**src/rtl/axil_pkg.sv**
```systemverilog
// Shared AXI4-Lite definitions: master FSM state encoding and response codes.
package axil_pkg;

  typedef enum logic [2:0] {
    ST_IDLE    = 3'd0,
    ST_WR      = 3'd1,
    ST_WR_RESP = 3'd2,
    ST_RD_ADDR = 3'd3,
    ST_RD_DATA = 3'd4,
    ST_RSP     = 3'd5
  } state_t;

  localparam logic [1:0] RESP_OKAY   = 2'b00;
  localparam logic [1:0] RESP_EXOKAY = 2'b01;
  localparam logic [1:0] RESP_SLVERR = 2'b10;
  localparam logic [1:0] RESP_DECERR = 2'b11;

endpackage

```
**src/rtl/axil_if.sv**
```systemverilog
// AXI4-Lite bus bundle with master and slave views.
interface axil_if #(
  parameter int ADDR_WIDTH = 6,
  parameter int DATA_WIDTH = 32
);

  logic [ADDR_WIDTH-1:0]   AWADDR;
  logic                    AWVALID;
  logic                    AWREADY;
  logic [DATA_WIDTH-1:0]   WDATA;
  logic [DATA_WIDTH/8-1:0] WSTRB;
  logic                    WVALID;
  logic                    WREADY;
  logic [1:0]              BRESP;
  logic                    BVALID;
  logic                    BREADY;
  logic [ADDR_WIDTH-1:0]   ARADDR;
  logic                    ARVALID;
  logic                    ARREADY;
  logic [DATA_WIDTH-1:0]   RDATA;
  logic [1:0]              RRESP;
  logic                    RVALID;
  logic                    RREADY;

  modport master (
    output AWADDR, AWVALID, input AWREADY,
    output WDATA, WSTRB, WVALID, input WREADY,
    input BRESP, BVALID, output BREADY,
    output ARADDR, ARVALID, input ARREADY,
    input RDATA, RRESP, RVALID, output RREADY
  );

  modport slave (
    input AWADDR, AWVALID, output AWREADY,
    input WDATA, WSTRB, WVALID, output WREADY,
    output BRESP, BVALID, input BREADY,
    input ARADDR, ARVALID, output ARREADY,
    output RDATA, RRESP, RVALID, input RREADY
  );

endinterface

```
**src/rtl/m_axil_master.sv**
```systemverilog
// AXI4-Lite master: turns one local command at a time into a single-beat
// AXI-Lite read or write and returns the B/R result on the response port.
// All bus VALID/READY outputs decode from the registered state, so nothing
// on the command side reaches the bus combinationally.
module m_axil_master
  import axil_pkg::*;
#(
  parameter int M_AXI_ADDR_WIDTH = 6,
  parameter int M_AXI_DATA_WIDTH = 32
) (
  input  logic                          ACLK,
  input  logic                          ARESETn,
  input  logic                          cmd_valid,
  output logic                          cmd_ready,
  input  logic                          cmd_write,
  input  logic [M_AXI_ADDR_WIDTH-1:0]   cmd_addr,
  input  logic [M_AXI_DATA_WIDTH-1:0]   cmd_wdata,
  input  logic [M_AXI_DATA_WIDTH/8-1:0] cmd_wstrb,
  output logic                          rsp_valid,
  input  logic                          rsp_ready,
  output logic                          rsp_write,
  output logic [M_AXI_DATA_WIDTH-1:0]   rsp_rdata,
  output logic [1:0]                    rsp_resp,
  axil_if.master                        m_axi
);

  localparam int STRB_WIDTH = M_AXI_DATA_WIDTH / 8;

  state_t state_q, state_d;
  logic   aw_done_q, aw_done_d;
  logic   w_done_q, w_done_d;
  logic   live_q;

  logic   cmd_fire, b_fire, r_fire;
  logic   awvalid, wvalid, bready, arvalid, rready;

  logic                        write_q;
  logic [M_AXI_ADDR_WIDTH-1:0] addr_q;
  logic [M_AXI_DATA_WIDTH-1:0] wdata_q;
  logic [STRB_WIDTH-1:0]       wstrb_q;
  logic [M_AXI_DATA_WIDTH-1:0] rdata_q;
  logic [1:0]                  resp_q;

  // State register, per-channel done flags, and a flag that holds cmd_ready
  // low until the first edge after reset release.
  always_ff @(posedge ACLK or negedge ARESETn) begin
    if (!ARESETn) begin
      state_q   <= ST_IDLE;
      aw_done_q <= 1'b0;
      w_done_q  <= 1'b0;
      live_q    <= 1'b0;
    end else begin
      state_q   <= state_d;
      aw_done_q <= aw_done_d;
      w_done_q  <= w_done_d;
      live_q    <= 1'b1;
    end
  end

  // Next-state and output decode; AW and W complete independently and may
  // both finish in the same cycle.
  always_comb begin
    state_d   = state_q;
    aw_done_d = aw_done_q;
    w_done_d  = w_done_q;
    cmd_ready = 1'b0;
    cmd_fire  = 1'b0;
    b_fire    = 1'b0;
    r_fire    = 1'b0;
    awvalid   = 1'b0;
    wvalid    = 1'b0;
    bready    = 1'b0;
    arvalid   = 1'b0;
    rready    = 1'b0;
    rsp_valid = 1'b0;
    case (state_q)
      ST_IDLE: begin
        cmd_ready = live_q;
        if (cmd_valid && live_q) begin
          cmd_fire  = 1'b1;
          aw_done_d = 1'b0;
          w_done_d  = 1'b0;
          state_d   = cmd_write ? ST_WR : ST_RD_ADDR;
        end
      end
      ST_WR: begin
        awvalid   = !aw_done_q;
        wvalid    = !w_done_q;
        aw_done_d = aw_done_q | m_axi.AWREADY;
        w_done_d  = w_done_q | m_axi.WREADY;
        if (aw_done_d && w_done_d) begin
          state_d = ST_WR_RESP;
        end
      end
      ST_WR_RESP: begin
        bready = 1'b1;
        if (m_axi.BVALID) begin
          b_fire  = 1'b1;
          state_d = ST_RSP;
        end
      end
      ST_RD_ADDR: begin
        arvalid = 1'b1;
        if (m_axi.ARREADY) begin
          state_d = ST_RD_DATA;
        end
      end
      ST_RD_DATA: begin
        rready = 1'b1;
        if (m_axi.RVALID) begin
          r_fire  = 1'b1;
          state_d = ST_RSP;
        end
      end
      ST_RSP: begin
        rsp_valid = 1'b1;
        if (rsp_ready) begin
          state_d = ST_IDLE;
        end
      end
      default: begin
        state_d = ST_IDLE;
      end
    endcase
  end

  // Command fields are captured on acceptance and the bus result on the B or
  // R handshake; both stay put until the next command so payloads are stable.
  always_ff @(posedge ACLK or negedge ARESETn) begin
    if (!ARESETn) begin
      write_q <= 1'b0;
      addr_q  <= '0;
      wdata_q <= '0;
      wstrb_q <= '0;
      rdata_q <= '0;
      resp_q  <= RESP_OKAY;
    end else begin
      if (cmd_fire) begin
        write_q <= cmd_write;
        addr_q  <= cmd_addr;
        wdata_q <= cmd_wdata;
        wstrb_q <= cmd_wstrb;
      end
      if (b_fire) begin
        rdata_q <= '0;
        resp_q  <= m_axi.BRESP;
      end
      if (r_fire) begin
        rdata_q <= m_axi.RDATA;
        resp_q  <= m_axi.RRESP;
      end
    end
  end

  assign m_axi.AWADDR  = addr_q;
  assign m_axi.AWVALID = awvalid;
  assign m_axi.WDATA   = wdata_q;
  assign m_axi.WSTRB   = wstrb_q;
  assign m_axi.WVALID  = wvalid;
  assign m_axi.BREADY  = bready;
  assign m_axi.ARADDR  = addr_q;
  assign m_axi.ARVALID = arvalid;
  assign m_axi.RREADY  = rready;

  assign rsp_write = write_q;
  assign rsp_rdata = rdata_q;
  assign rsp_resp  = resp_q;

endmodule

```
**src/flat_wrapper.sv**
```systemverilog
// flat-port wrapper written by rule: the top's interface ports become plain ports
module m_axil_master_flat import axil_pkg::*;
#(
  parameter int M_AXI_ADDR_WIDTH = 6,
  parameter int M_AXI_DATA_WIDTH = 32
)
  (ACLK, ARESETn, cmd_valid, cmd_ready, cmd_write, cmd_addr, cmd_wdata, cmd_wstrb, rsp_valid, rsp_ready, rsp_write, rsp_rdata, rsp_resp, m_axi_AWADDR, m_axi_AWVALID, m_axi_AWREADY, m_axi_WDATA, m_axi_WSTRB, m_axi_WVALID, m_axi_WREADY, m_axi_BRESP, m_axi_BVALID, m_axi_BREADY, m_axi_ARADDR, m_axi_ARVALID, m_axi_ARREADY, m_axi_RDATA, m_axi_RRESP, m_axi_RVALID, m_axi_RREADY);
  axil_if #(.ADDR_WIDTH((6)), .DATA_WIDTH((32))) m_axi_i ();
  input  logic ACLK;
  input  logic ARESETn;
  input  logic cmd_valid;
  output logic cmd_ready;
  input  logic cmd_write;
  input  logic [M_AXI_ADDR_WIDTH-1:0] cmd_addr;
  input  logic [M_AXI_DATA_WIDTH-1:0] cmd_wdata;
  input  logic [M_AXI_DATA_WIDTH/8-1:0] cmd_wstrb;
  output logic rsp_valid;
  input  logic rsp_ready;
  output logic rsp_write;
  output logic [M_AXI_DATA_WIDTH-1:0] rsp_rdata;
  output logic [1:0] rsp_resp;
  output wire logic [$bits(m_axi_i.AWADDR)-1:0] m_axi_AWADDR;
  output wire logic [$bits(m_axi_i.AWVALID)-1:0] m_axi_AWVALID;
  input wire logic [$bits(m_axi_i.AWREADY)-1:0] m_axi_AWREADY;
  output wire logic [$bits(m_axi_i.WDATA)-1:0] m_axi_WDATA;
  output wire logic [$bits(m_axi_i.WSTRB)-1:0] m_axi_WSTRB;
  output wire logic [$bits(m_axi_i.WVALID)-1:0] m_axi_WVALID;
  input wire logic [$bits(m_axi_i.WREADY)-1:0] m_axi_WREADY;
  input wire logic [$bits(m_axi_i.BRESP)-1:0] m_axi_BRESP;
  input wire logic [$bits(m_axi_i.BVALID)-1:0] m_axi_BVALID;
  output wire logic [$bits(m_axi_i.BREADY)-1:0] m_axi_BREADY;
  output wire logic [$bits(m_axi_i.ARADDR)-1:0] m_axi_ARADDR;
  output wire logic [$bits(m_axi_i.ARVALID)-1:0] m_axi_ARVALID;
  input wire logic [$bits(m_axi_i.ARREADY)-1:0] m_axi_ARREADY;
  input wire logic [$bits(m_axi_i.RDATA)-1:0] m_axi_RDATA;
  input wire logic [$bits(m_axi_i.RRESP)-1:0] m_axi_RRESP;
  input wire logic [$bits(m_axi_i.RVALID)-1:0] m_axi_RVALID;
  output wire logic [$bits(m_axi_i.RREADY)-1:0] m_axi_RREADY;
  assign m_axi_AWADDR = m_axi_i.AWADDR;
  assign m_axi_AWVALID = m_axi_i.AWVALID;
  assign m_axi_i.AWREADY = m_axi_AWREADY;
  assign m_axi_WDATA = m_axi_i.WDATA;
  assign m_axi_WSTRB = m_axi_i.WSTRB;
  assign m_axi_WVALID = m_axi_i.WVALID;
  assign m_axi_i.WREADY = m_axi_WREADY;
  assign m_axi_i.BRESP = m_axi_BRESP;
  assign m_axi_i.BVALID = m_axi_BVALID;
  assign m_axi_BREADY = m_axi_i.BREADY;
  assign m_axi_ARADDR = m_axi_i.ARADDR;
  assign m_axi_ARVALID = m_axi_i.ARVALID;
  assign m_axi_i.ARREADY = m_axi_ARREADY;
  assign m_axi_i.RDATA = m_axi_RDATA;
  assign m_axi_i.RRESP = m_axi_RRESP;
  assign m_axi_i.RVALID = m_axi_RVALID;
  assign m_axi_RREADY = m_axi_i.RREADY;
  m_axil_master #(.M_AXI_ADDR_WIDTH(M_AXI_ADDR_WIDTH), .M_AXI_DATA_WIDTH(M_AXI_DATA_WIDTH)) u_core (.ACLK(ACLK), .ARESETn(ARESETn), .cmd_valid(cmd_valid), .cmd_ready(cmd_ready), .cmd_write(cmd_write), .cmd_addr(cmd_addr), .cmd_wdata(cmd_wdata), .cmd_wstrb(cmd_wstrb), .rsp_valid(rsp_valid), .rsp_ready(rsp_ready), .rsp_write(rsp_write), .rsp_rdata(rsp_rdata), .rsp_resp(rsp_resp), .m_axi(m_axi_i));
endmodule
```
**config.mk**
```make
export PLATFORM = asap7
export DESIGN_NAME = m_axil_master_flat
export DESIGN_NICKNAME = d
export VERILOG_FILES = /design/src/rtl/axil_pkg.sv /design/src/rtl/axil_if.sv /design/src/rtl/m_axil_master.sv /design/src/flat_wrapper.sv
export SDC_FILE = /design/constraint.sdc
export NUM_CORES = 1
export LEC_CHECK = 0
export ABC_AREA = 1
export BUFFER_PORTS_ARGS = -buffer_cell BUFx3_ASAP7_75t_R
export CAP_MARGIN = 5
export CELL_PAD_IN_SITES_DETAIL_PLACEMENT = 0
export CELL_PAD_IN_SITES_GLOBAL_PLACEMENT = 1
export CORE_MARGIN = 2
export CORE_UTILIZATION = 25
export CORNER = BC
export CTS_CLUSTER_SIZE = 20
export DETAILED_ROUTE_END_ITERATION = 8
export PLACE_DENSITY_LB_ADDON = 0.1
export SLEW_MARGIN = 20
export SYNTH_ARGS = -nofsm -noshare
export SYNTH_HDL_FRONTEND = slang
export SYNTH_SLANG_ARGS = --single-unit
```
**constraint.sdc**
```tcl
# times in ps, capacitances in fF
create_clock -name ACLK -period 159 [get_ports ACLK]
set_input_delay 0 -clock ACLK [delete_from_list [all_inputs] [get_ports ACLK]]
set_output_delay 0 -clock ACLK [all_outputs]
set_load 2 [all_outputs]
```
==> summary.md, run 1 <==
| Metric | Value |
|---|---|
| # diodes | 0 |
| Initial core utilization | between 20% and 30% |
| Fmax achieved | between 5000 and 6000 MHz |
| Fin Hold WS | about 0.35 ps |
| DR DRC count | 0 |
| GP Congestion | 0.534 |
| Synth Register Bits | just over 80 |
| Final hold violations | 0 |
| I/O pins | approximately 180 |
| Most frequent cells in the layout | 285 x BUFx2, 200 x BUFx3, 90 x INVx1, 84 x TIEHIx1, 83 x DFFASRHQNx1 |
| Mapped cell area | roughly 56 sq um |
| Post-route cell area | between 100 and 150 sq um |
| Sequential share of the synthesized area | a little under three fifths |
| Die area | approximately 360 sq um |
| # placed instances | 745 |
| R2r setup slk | -27 ps |
| CTS Buffer Depth | 2 |
| Fin crit period | about 190 ps |
| Fin Setup TNS | -1985 ps |
| Max H-tree Level | 3 |
| Max VDD drop | a little under 10 mV |
| Worst slew margin | about 59% |
| Worst-margin pin slew | 131 ps |
| Die W | roughly 19 um |
| Leakage power | ~57 nW |
| IO Port Bufs | roughly 180 |
| Gr usage total | between 6 and 7% |
| P&R area growth vs syn | 87.7% |
| CP Launch Type | register |
| Worst setup margin | -27.3 ps |
| Detailed-routing wirelength on M2 | roughly 750 um |
| WS Path Type | reg2reg |
| Final #Nets | roughly 1.0k |
| Synth unique cells | 26 |
| Critical path peak fanout | 5 |
| Detailed placement HPWL | between 1 and 1.5 mm |
| Final setup violation count | 89 |
| CTS root buffer | BUFx4 |
| Layout fillers | 1094 |
| Status | finished, violations left |
| DR vias | slightly below 6k |
| Worst EP arrival | roughly 220 ps |
| DP Area | around 79 sq um |
| Main flop type after synthesis | DFFASRHQNx1 |
| Drt total wl | 1.99 mm |
| Post-layout power | ~4.5 mW |
| Vias in the first global route | around 5.1k |
| TritonCTS clock tree | built |
| Post-DR vias/cell | about 5.4 |
| WL M4 | ~220 um |
| Reg clk slew, reported paths | ~19 ps |
| Worst min-delay path category | in2async |
| Cell count after synthesis | 376 |
| Async set or reset register ratio after synthesis | 100% |
| Die Y | between 15 and 20 um |
| Yosys warns | 1 |
| Total clock sinks | between 80 and 90 |
| Final Cycle Share | 117% |
| Largest net degree at the start of global routing | 39 |
| Required time worst endpoint | 194 ps |
| Fin util | between 40% and 50% |
| Total grt overflow | 0 |
| Routed M3 length | ~910 um |
| Synth Area per Inst | between 0.15 and 0.2 sq um |
| RSZ-0062 raised after global routing | true |
| Num CTS Buffers | 9 |
| Drt first pass iters | 3 |
| Leading cell type in the layout, fill and taps excluded | BUFx2 |
| Place WS | -12.7 ps |
| Worst setup EP type | register |
| Starting DRT DRC Count | 70 |
| Antenna viol nets, final | 0 |
| Share of layout cells above drive strength 1 | 62.7% |
| Final std cells w/o fill | 1073 |
| Slew Limit Fails | 0 |
| Pwr Density | 42500 nW/um^2 |
| Global-route wire length before repair | ~2.8 mm |
| DR WL/cell | around 1.9 um |
| Core area | roughly 220 sq um |
| Clock Latency Late Sink | 47 ps |
| Worst Skew | ~2.4 ps |
| Max-Cap Viols | 0 |
| Failing checks | setup timing |
| Rows | between 50 and 60 |
## logic make-up (layout without fill, tap and decap cells)
family          after synthesis  count (layout)  share of synthesized area [%]
buf+inv                     121             624                           12.1
compound gates               93              93                           18.7
flops                        83              83                           55.7
simple gates                 78              79                           13.5
other cells                   1              84                         0.0774
## sequential cells by signal (all words and copies together), names as in the netlist, 2 cells and up
| name | cells |
|---|---|
| u_core.m_axi.WDATA | 32 |
| u_core.rsp_rdata | 32 |
| u_core.m_axi.WSTRB | 4 |
| u_core.state_q | 3 |
| u_core.m_axi.ARADDR | 6 |
| u_core.rsp_resp | 2 |
## area by class of cell
type                       count  area, sq um  share of cell area (%)
timing repair buffer         515         42.9                    40.4
tie                           84         3.67                    3.47
sequential                    83         31.5                    29.7
tap                          110         3.21                    3.03
multi-input combinational    172         18.8                    17.8
clock inverter                 3        0.233                   0.220
clock buffer                  12         1.56                    1.47
inverter                      94         4.21                    3.97
## routing by layer
layer | global-route usage, % | part of all wire (%)
M2 | 13.5 | 38
M4 | 2.90 | 11
M3 | 10.8 | 46
M5 | 2.48 | 5.3
M7 | 0 | 0
M6 | 0 | 0
## cells in the mapped netlist (2+ instances only)
library cell | n | area share, %
AND2x2 | 2 | 0.31
AND3x1 | 44 | 6.8
AO21x1 | 9 | 1.4
AO21x2 | 40 | 7.2
AO22x1 | 30 | 7.0
AO22x2 | 2 | 0.52
AOI22x1 | 2 | 0.52
BUFx2 | 14 | 1.8
BUFx3 | 4 | 0.62
BUFx6f | 9 | 2.3
DFFASRHQNx1 | 83 | 56
INVx1 | 93 | 7.2
NAND2x1 | 12 | 1.9
NAND2x2 | 3 | 0.77
NAND3x1 | 4 | 1.1
NOR2x1 | 6 | 0.93
NOR2x2 | 3 | 0.77
OA21x2 | 2 | 0.36
OAI21x1 | 6 | 1.2
OR4x1 | 2 | 0.36
## path summary, 6_finish.rpt
check,from,end,cells past startpoint
setup / recovery,u_core.state_q[0],u_core.m_axi.WSTRB[0],8
hold / removal,ARESETn,u_core.state_q[1],5
setup reg to reg,u_core.state_q[0],u_core.m_axi.WSTRB[0],8
hold reg to reg,u_core.rsp_rdata[28],u_core.rsp_rdata[28],2
max in group asynchronous,ARESETn,u_core.m_axi.WDATA[14],5
min in group ACLK,m_axi_WREADY,u_core.w_done_q,5
## timing repair
| item | 4_1_cts | 5_1_grt |
|---|---|---|
| setup buffers | 18 | 3 |
| setup endpoints to repair | 88 | 89 |
| hold buffers | 158 | 127 |
| endpoints found under the hold margin | 114 | 82 |
| resized for setup | 37 | 26 |
| pin swaps | 24 | 33 |
| gates cloned | 4 | 7 |
## report_power, final
part | switching [mW] | internal (mW)
clock | 0.278 | 0.258
sequential | 0.113 | 1.23
combinational | 1.20 | 1.43
total | 1.59 | 2.92
## worst max-delay path, cell delays in order, from the launching register on
cell and delay, ps:
DFFASRHQNx1 45, BUFx3 18, NAND2x2 12, NOR2x2 10
AND2x4 18, BUFx6f 15, NAND2x2 16, BUFx3 20
AO21x2 16
No activity file was read; power rests on OpenSTA's default activity.
==> run 2, diff against run 1 <==
Settings changed: PLACE_DENSITY set to 0.61, PLACE_DENSITY_LB_ADDON 0.1 to not set.
==> run 2 against run 1 <==
  * The run still ends with setup timing unresolved
  * Die area unchanged
  * First-iteration DRC count is 53% higher
  * Routed wire length grew 4.3%
  * Critical endpoint is now u_core.rsp_resp[0]
==> summary.md, run 2 (synthesis gave the netlist of run 1 again) <==
| Metric | Value |
|---|---|
| Status | finished, violations left |
| Failing checks | setup timing |
| Hold EP | u_core.state_q[2] |
| Worst Skew | 3.19 ps (+0.743 ps) |
| Worst-case reg-to-reg path depth | 7 (-1) |
| Worst min-delay path category | in2reg |
| Reg2reg start | u_core.state_q[1] |
| DR DRC count | 0 (unchanged) |
| Fin Setup TNS | -2498 ps (-513 ps) |
| Worst setup EP type | register |
| Initial core utilization | 25.4% (unchanged) |
| Most frequent cells in the layout | 288 x BUFx2, 199 x BUFx3, 90 x INVx1, 84 x TIEHIx1, 83 x DFFASRHQNx1 |
| Max VDD drop | 9.06 mV (-6.8%) |
| Final setup violation count | 89 (unchanged) |
| Max H-tree Level | 3 (unchanged) |
| Leading cell type in the layout, fill and taps excluded | BUFx2 |
| Seq. cell area | 31.5 sq um (unchanged) |
| TritonCTS clock tree | built |
| Drt total wl | 2.07 mm (+4.3%) |
| Hold path cells | 7 |
| Die area | 362 sq um (unchanged) |
| Fin crit period | 192 ps (+6.11 ps) |
| P&R area growth vs syn | 90.3% |
| Final std cells w/o fill | 1083 (+0.93%) |
| Fmax achieved | 5200 MHz (-3.2%) |
| GP Congestion | 0.528 (-1.2%) |
| Final hold violations | 0 (unchanged) |
| Worst slew margin | 64.2% (+5.2 points) |
| RSZ-0062 raised after global routing | true |
| R2R Path End | u_core.rsp_resp[0] |
| R2r setup slk | -33 ps (-6 ps) |
| WL M4 | 254 um (+16%) |
| Starting DRT DRC Count | 107 (+53%) |
| Slew Limit Fails | 0 (unchanged) |
| Multi-input logic area | 19.0 sq um (+1.1%) |
| Gr usage total | 6.30% (+0.29 points) |
| Num CTS Buffers | 9 (unchanged) |
| Global-route wire length before repair | 2.90 mm (+4.4%) |
| Vias in the first global route | 5244 (+2.7%) |
| Fin util | 48.4% (+0.66 points) |
| Layout fillers | 1046 (-4.4%) |
| Antenna viol nets, final | 0 (unchanged) |
| Worst Setup SP | u_core.state_q[1] |
| Worst setup margin | -33.4 ps (-6.11 ps) |
| Cell Chain, Critical Path | BUFx3, BUFx6f, NOR2x2, AOI22x1, BUFx3, AO21x1, OAI21x1 |
| Reg clk slew, reported paths | 18 ps (about the same) |
| Required time worst endpoint | 194 ps (about the same) |
| Total clock sinks | 83 (unchanged) |
| DP Area | 79.1 sq um (unchanged) |
| Die Y | 19.0 um (unchanged) |
| CP Launch Type | register |
| Detailed-routing wirelength on M2 | 750 um (unchanged) |
| Post-route cell area | 107 sq um (+1.4%) |
| DR WL/cell | 1.91 um (+3.3%) |
| Worst-margin pin slew | 114 ps (-16.5 ps) |
| CTS root buffer | BUFx4 |
| Drt first pass iters | 3 (unchanged) |
| # placed instances | 745 (unchanged) |
| Total grt overflow | 0 (unchanged) |
| Die W | 19.0 um (unchanged) |
| WS Path Type | reg2reg |
| Clock Latency Late Sink | 49 ps (+2 ps) |
| Post-DR vias/cell | 5.50 (+1.4%) |
| Post-layout power | 4.58 mW (+1.7%) |
| Final #Nets | 1056 (+0.86%) |
| Slowest cell on crit path | DFFASRHQNx1 |
| # diodes | 0 (unchanged) |
| HP Start | m_axi_WREADY |
| Final Cycle Share | 121% (+3.8 points) |
| Core area | 222 sq um (unchanged) |
| Max-Cap Viols | 0 (unchanged) |
| Detailed placement HPWL | 1.31 mm (+2.2%) |
| Fin Hold WS | 2.24 ps (+1.89 ps) |
| I/O pins | 178 (unchanged) |
| Worst path max stage delay | 52 ps (+7 ps) |
| Critical path peak fanout | 6 (+1) |
| DR vias | 5960 (+2.4%) |
| Crit path top cell by count | BUFx3 |
| CTS Buffer Depth | 2 (unchanged) |
| Leakage power | 58.8 nW (+3.0%) |
| Place WS | -13.5 ps (-0.725 ps) |
| IO Port Bufs | 177 (unchanged) |
| Routed M3 length | 974 um (+6.9%) |
| Worst EP arrival | 227 ps (+6 ps) |
| Largest net degree at the start of global routing | 39 (unchanged) |
| Share of layout cells above drive strength 1 | 64.2% (+1.5 points) |
| Pwr Density | 42600 nW/um^2 (+0.32%) |
| Rows | 55 (unchanged) |
## run 2: cell types whose count changed in the layout (fill, tap and decap cells not counted), moves of 2 or more
cell and change:
AO22x1 -10, AO22x2 +10, BUFx2 +3, BUFx4f +2, BUFx6f +6
## run 2: area by class of cell
| class | count | share of cell area (%) |
|---|---|---|
| inverters | 94 | 3.96 |
| tie cells | 84 | 3.42 |
| clock inverters | 3 | 0.231 |
| clock buffers | 13 | 1.37 |
| repair buffers | 524 | 41.1 |
| flip-flops and latches | 83 | 29.3 |
| multi-input cells | 172 | 17.7 |
| well taps | 110 | 2.98 |
## run 2: critical path: cells and delay by family (launching register included)
family          cells  cell delay (ps)
compound gates      3               50
buf+inv             3               65
simple gates        1               10
flops               1               52
## run 2: how the worst max path moves through the flow
stage | to | slack (ps) | cells past startpoint
2_1_floorplan | u_core.state_q[0] | -24 | 7
3_3_place_gp | u_core.rsp_resp[0] | -13 | 7
3_5_place_dp | u_core.rsp_rdata[12] | -13 | 6
4_1_cts | u_core.m_axi.WDATA[26] | -30 | 8
5_1_grt | u_core.m_axi.WDATA[1] | -38 | 8
6_report | u_core.rsp_resp[0] | -33 | 7
## run 2: metal layers
metal | track usage (%) | up-vias | part of all wire [%]
M4 | 4.14 | 90 | 12
M7 | 0 | - | 0
M5 | 1.80 | 0 | 4.5
M1 | - | 2290 | -
M2 | 12.9 | 3223 | 36
M6 | 0 | 0 | 0
M3 | 12.1 | 357 | 47
## run 2: power breakdown
| group | internal [mW] | switching, mW | total [mW] | leakage, nW |
|---|---|---|---|---|
| logic | 1.50 | 1.23 | 2.73 | 48.2 |
| registers | 1.23 | 0.114 | 1.34 | 9.26 |
| clock network | 0.232 | 0.281 | 0.513 | 1.33 |
## run 2: timing repair
item,in CTS,in global routing
gates resized for setup,77,21
pin swaps,30,18
hold endpoints to repair,141,81
endpoints found under the setup margin,89,89
hold buffers,160,126
setup buffers,22,4
cloned,9,4
==> run 3, diff against run 2 <==
Settings changed: SKIP_LAST_GASP set to 1.
==> run 3 against run 2 <==
  * The run still ends with setup timing unresolved
  * Sequential power about the same
  * First-iteration DRC count decreased by 6.5%
  * Clock skew decreased by 0.20 ps
  * Via count decreased by 0.82%
  * Sequential share of layout area about the same
  * Register-to-register slack about the same
  * Power decreased by 0.32%
  * Clock power about the same
  * Worst setup slack improved by 1.2 ps
  * Critical path depth increased by 1
  * Cell count about the same
  * Largest power group unchanged
==> summary.md, run 3 (synthesis gave the netlist of run 1 again) <==
| Metric | Value |
|---|---|
| Worst Setup SP | u_core.state_q[0] |
| GP Congestion | 0.528 (unchanged) |
| Fmax achieved | 5230 MHz (+0.63%) |
| Rows | 55 (unchanged) |
| Worst Skew | 2.99 ps (-0.199 ps) |
| Slew Limit Fails | 0 (unchanged) |
| Final setup violation count | 89 (unchanged) |
| WL M4 | 251 um (-1.2%) |
| Required time worst endpoint | 195 ps (about the same) |
| Critical path peak fanout | 15 (+9) |
| Pwr Density | 42500 nW/um^2 (-0.20%) |
| IO Port Bufs | 177 (unchanged) |
| Routed M3 length | 965 um (-0.92%) |
| Die Y | 19.0 um (unchanged) |
| Max VDD drop | 9.08 mV (+0.14%) |
| Gr usage total | 6.29% (-0.0095 points) |
| Fin util | 48.3% (-0.059 points) |
| Grt M4 use | 4.15% (+0.011 points) |
| Drt total wl | 2.06 mm (-0.53%) |
| CTS Buffer Depth | 2 (unchanged) |
| Final #Nets | 1057 (+0.095%) |
| TritonCTS clock tree | built |
| Clock Latency Late Sink | 49 ps (about the same) |
| Most frequent cells in the layout | 288 x BUFx2, 203 x BUFx3, 90 x INVx1, 84 x TIEHIx1, 83 x DFFASRHQNx1 |
| Starting DRT DRC Count | 100 (-6.5%) |
| I/O pins | 178 (unchanged) |
| Final hold violations | 0 (unchanged) |
| R2R Path End | u_core.m_axi.WSTRB[1] |
| Worst EP arrival | 227 ps (about the same) |
| Status | finished, violations left |
| P&R area growth vs syn | 90.0% |
| Post-route cell area | 107 sq um (-0.12%) |
| RSZ-0062 raised after global routing | true |
| Reg clk slew, reported paths | 18 ps (about the same) |
| M3 Use GR | 12.1% (-0.041 points) |
| Global-route wire length before repair | 2.89 mm (-0.14%) |
| Vias in the first global route | 5236 (-0.15%) |
| Drt first pass iters | 3 (unchanged) |
| Core area | 222 sq um (unchanged) |
| Worst-margin pin slew | 118 ps (+3.44 ps) |
| M2 usage | 12.9% (about the same) |
| DP Area | 79.1 sq um (unchanged) |
| Antenna viol nets, final | 0 (unchanged) |
| Slowest cell on crit path | DFFASRHQNx1 |
| Reg2reg start | u_core.state_q[0] |
| Post-DR vias/cell | 5.45 (-0.91%) |
| Detailed-routing wirelength on M2 | 746 um (-0.53%) |
| Worst slew margin | 63.2% (-1.1 points) |
| Total clock sinks | 83 (unchanged) |
| Final Cycle Share | 120% (-0.76 points) |
| Worst setup margin | -32.2 ps (+1.20 ps) |
| Max-Cap Viols | 0 (unchanged) |
| Cell Chain, Critical Path | BUFx3, NAND2x2, NOR2x2, AND2x4, BUFx6f, NAND2x2, BUFx6f, AO21x2 |
| # placed instances | 745 (unchanged) |
| Leakage power | 58.2 nW (-0.96%) |
| Total grt overflow | 0 (unchanged) |
| WS Path Type | reg2reg |
| Final std cells w/o fill | 1084 (+0.092%) |
| End point of the critical path | u_core.m_axi.WSTRB[1] |
| Max H-tree Level | 3 (unchanged) |
| Share of layout cells above drive strength 1 | 63.6% (-0.68 points) |
| Busiest grt layer | M2 |
| Largest net degree at the start of global routing | 39 (unchanged) |
| Die area | 362 sq um (unchanged) |
| CP Launch Type | register |
| DR DRC count | 0 (unchanged) |
| Post-layout power | 4.57 mW (-0.32%) |
| Failing checks | setup timing |
| Fin crit period | 191 ps (-1.20 ps) |
| Die W | 19.0 um (unchanged) |
| DR vias | 5911 (-0.82%) |
| Num CTS Buffers | 9 (unchanged) |
| Worst min-delay path category | in2reg |
| # diodes | 0 (unchanged) |
| R2r setup slk | -32 ps (about the same) |
| Worst setup EP type | register |
| Worst-case reg-to-reg path depth | 8 (+1) |
| Worst path max stage delay | 48 ps (-4 ps) |
| Initial core utilization | 25.4% (unchanged) |
| Leading cell type in the layout, fill and taps excluded | BUFx2 |
| Detailed placement HPWL | 1.31 mm (unchanged) |
| CTS root buffer | BUFx4 |
| DR WL/cell | 1.90 um (-0.62%) |
| Fin Hold WS | 2.16 ps (-0.0844 ps) |
## run 3: cell count changes in the layout (fill, tap and decap cells not counted), sizes merged
| cell | previous run | this run |
|---|---|---|
| BUF | 537 | 538 |
## run 3: cell type report
type                            count  area [sq um]
Tie cell                           84          3.67
Clock buffer                       13          1.47
Multi-Input combinational cell    172          19.0
Inverter                           94          4.27
Timing Repair Buffer              525          44.1
Clock inverter                      3         0.248
Tap cell                          110          3.21
Fill cell                        1044           115
Sequential cell                    83          31.5
## run 3: stage by stage
step	setup TNS [ps]	setup WS, ps
after global routing	-2925	-37.6
final	-2405	-32.2
after CTS	-2221	-30.0
after global placement	-810	-12.5
after floorplan	-1617	-24.5
after detailed placement	-855	-13.5
## run 3: report_power, final
group	total, mW	switching, mW	internal [mW]
sequential	1.34	0.112	1.23
combinational	2.72	1.23	1.49
clock	0.513	0.281	0.232
## run 3: worst min path at each step
stage / from / to / slack, ps / cells past startpoint
floorplan: ARESETn / u_core.aw_done_q / -17 / 0
global placement: ARESETn / u_core.m_axi.WDATA[23] / 7 / 1
detailed placement: ARESETn / u_core.m_axi.WDATA[23] / 7 / 1
CTS: m_axi_BRESP[0] / u_core.rsp_resp[0] / -29 / 4
global route: m_axi_WREADY / u_core.w_done_q / 0.9 / 5
finish: m_axi_WREADY / u_core.state_q[2] / 2 / 7
## run 3: worst max-delay path: cells and delay by family (launching register included)
family | cells | cell delay (ps)
buf+inv | 3 | 51
simple gates | 4 | 52
flops | 1 | 48
compound gates | 1 | 19
## run 3: what timing repair did
item                                    CTS  global route
pin swaps                                26             8
endpoints found under the setup margin   89            89
setup buffers                            22             5
endpoints found under the hold margin   141            82
gates cloned                              9             3
resized for setup                        70            15
hold buffers                            160           126
## run 3: per-layer routing
| metal | vias to the layer above | share of wire (%) |
|---|---|---|
| M7 | - | 0 |
| M6 | 0 | 0 |
| M5 | 0 | 4.8 |
| M4 | 92 | 12 |
| M3 | 350 | 47 |
| M2 | 3177 | 36 |
| M1 | 2292 | - |
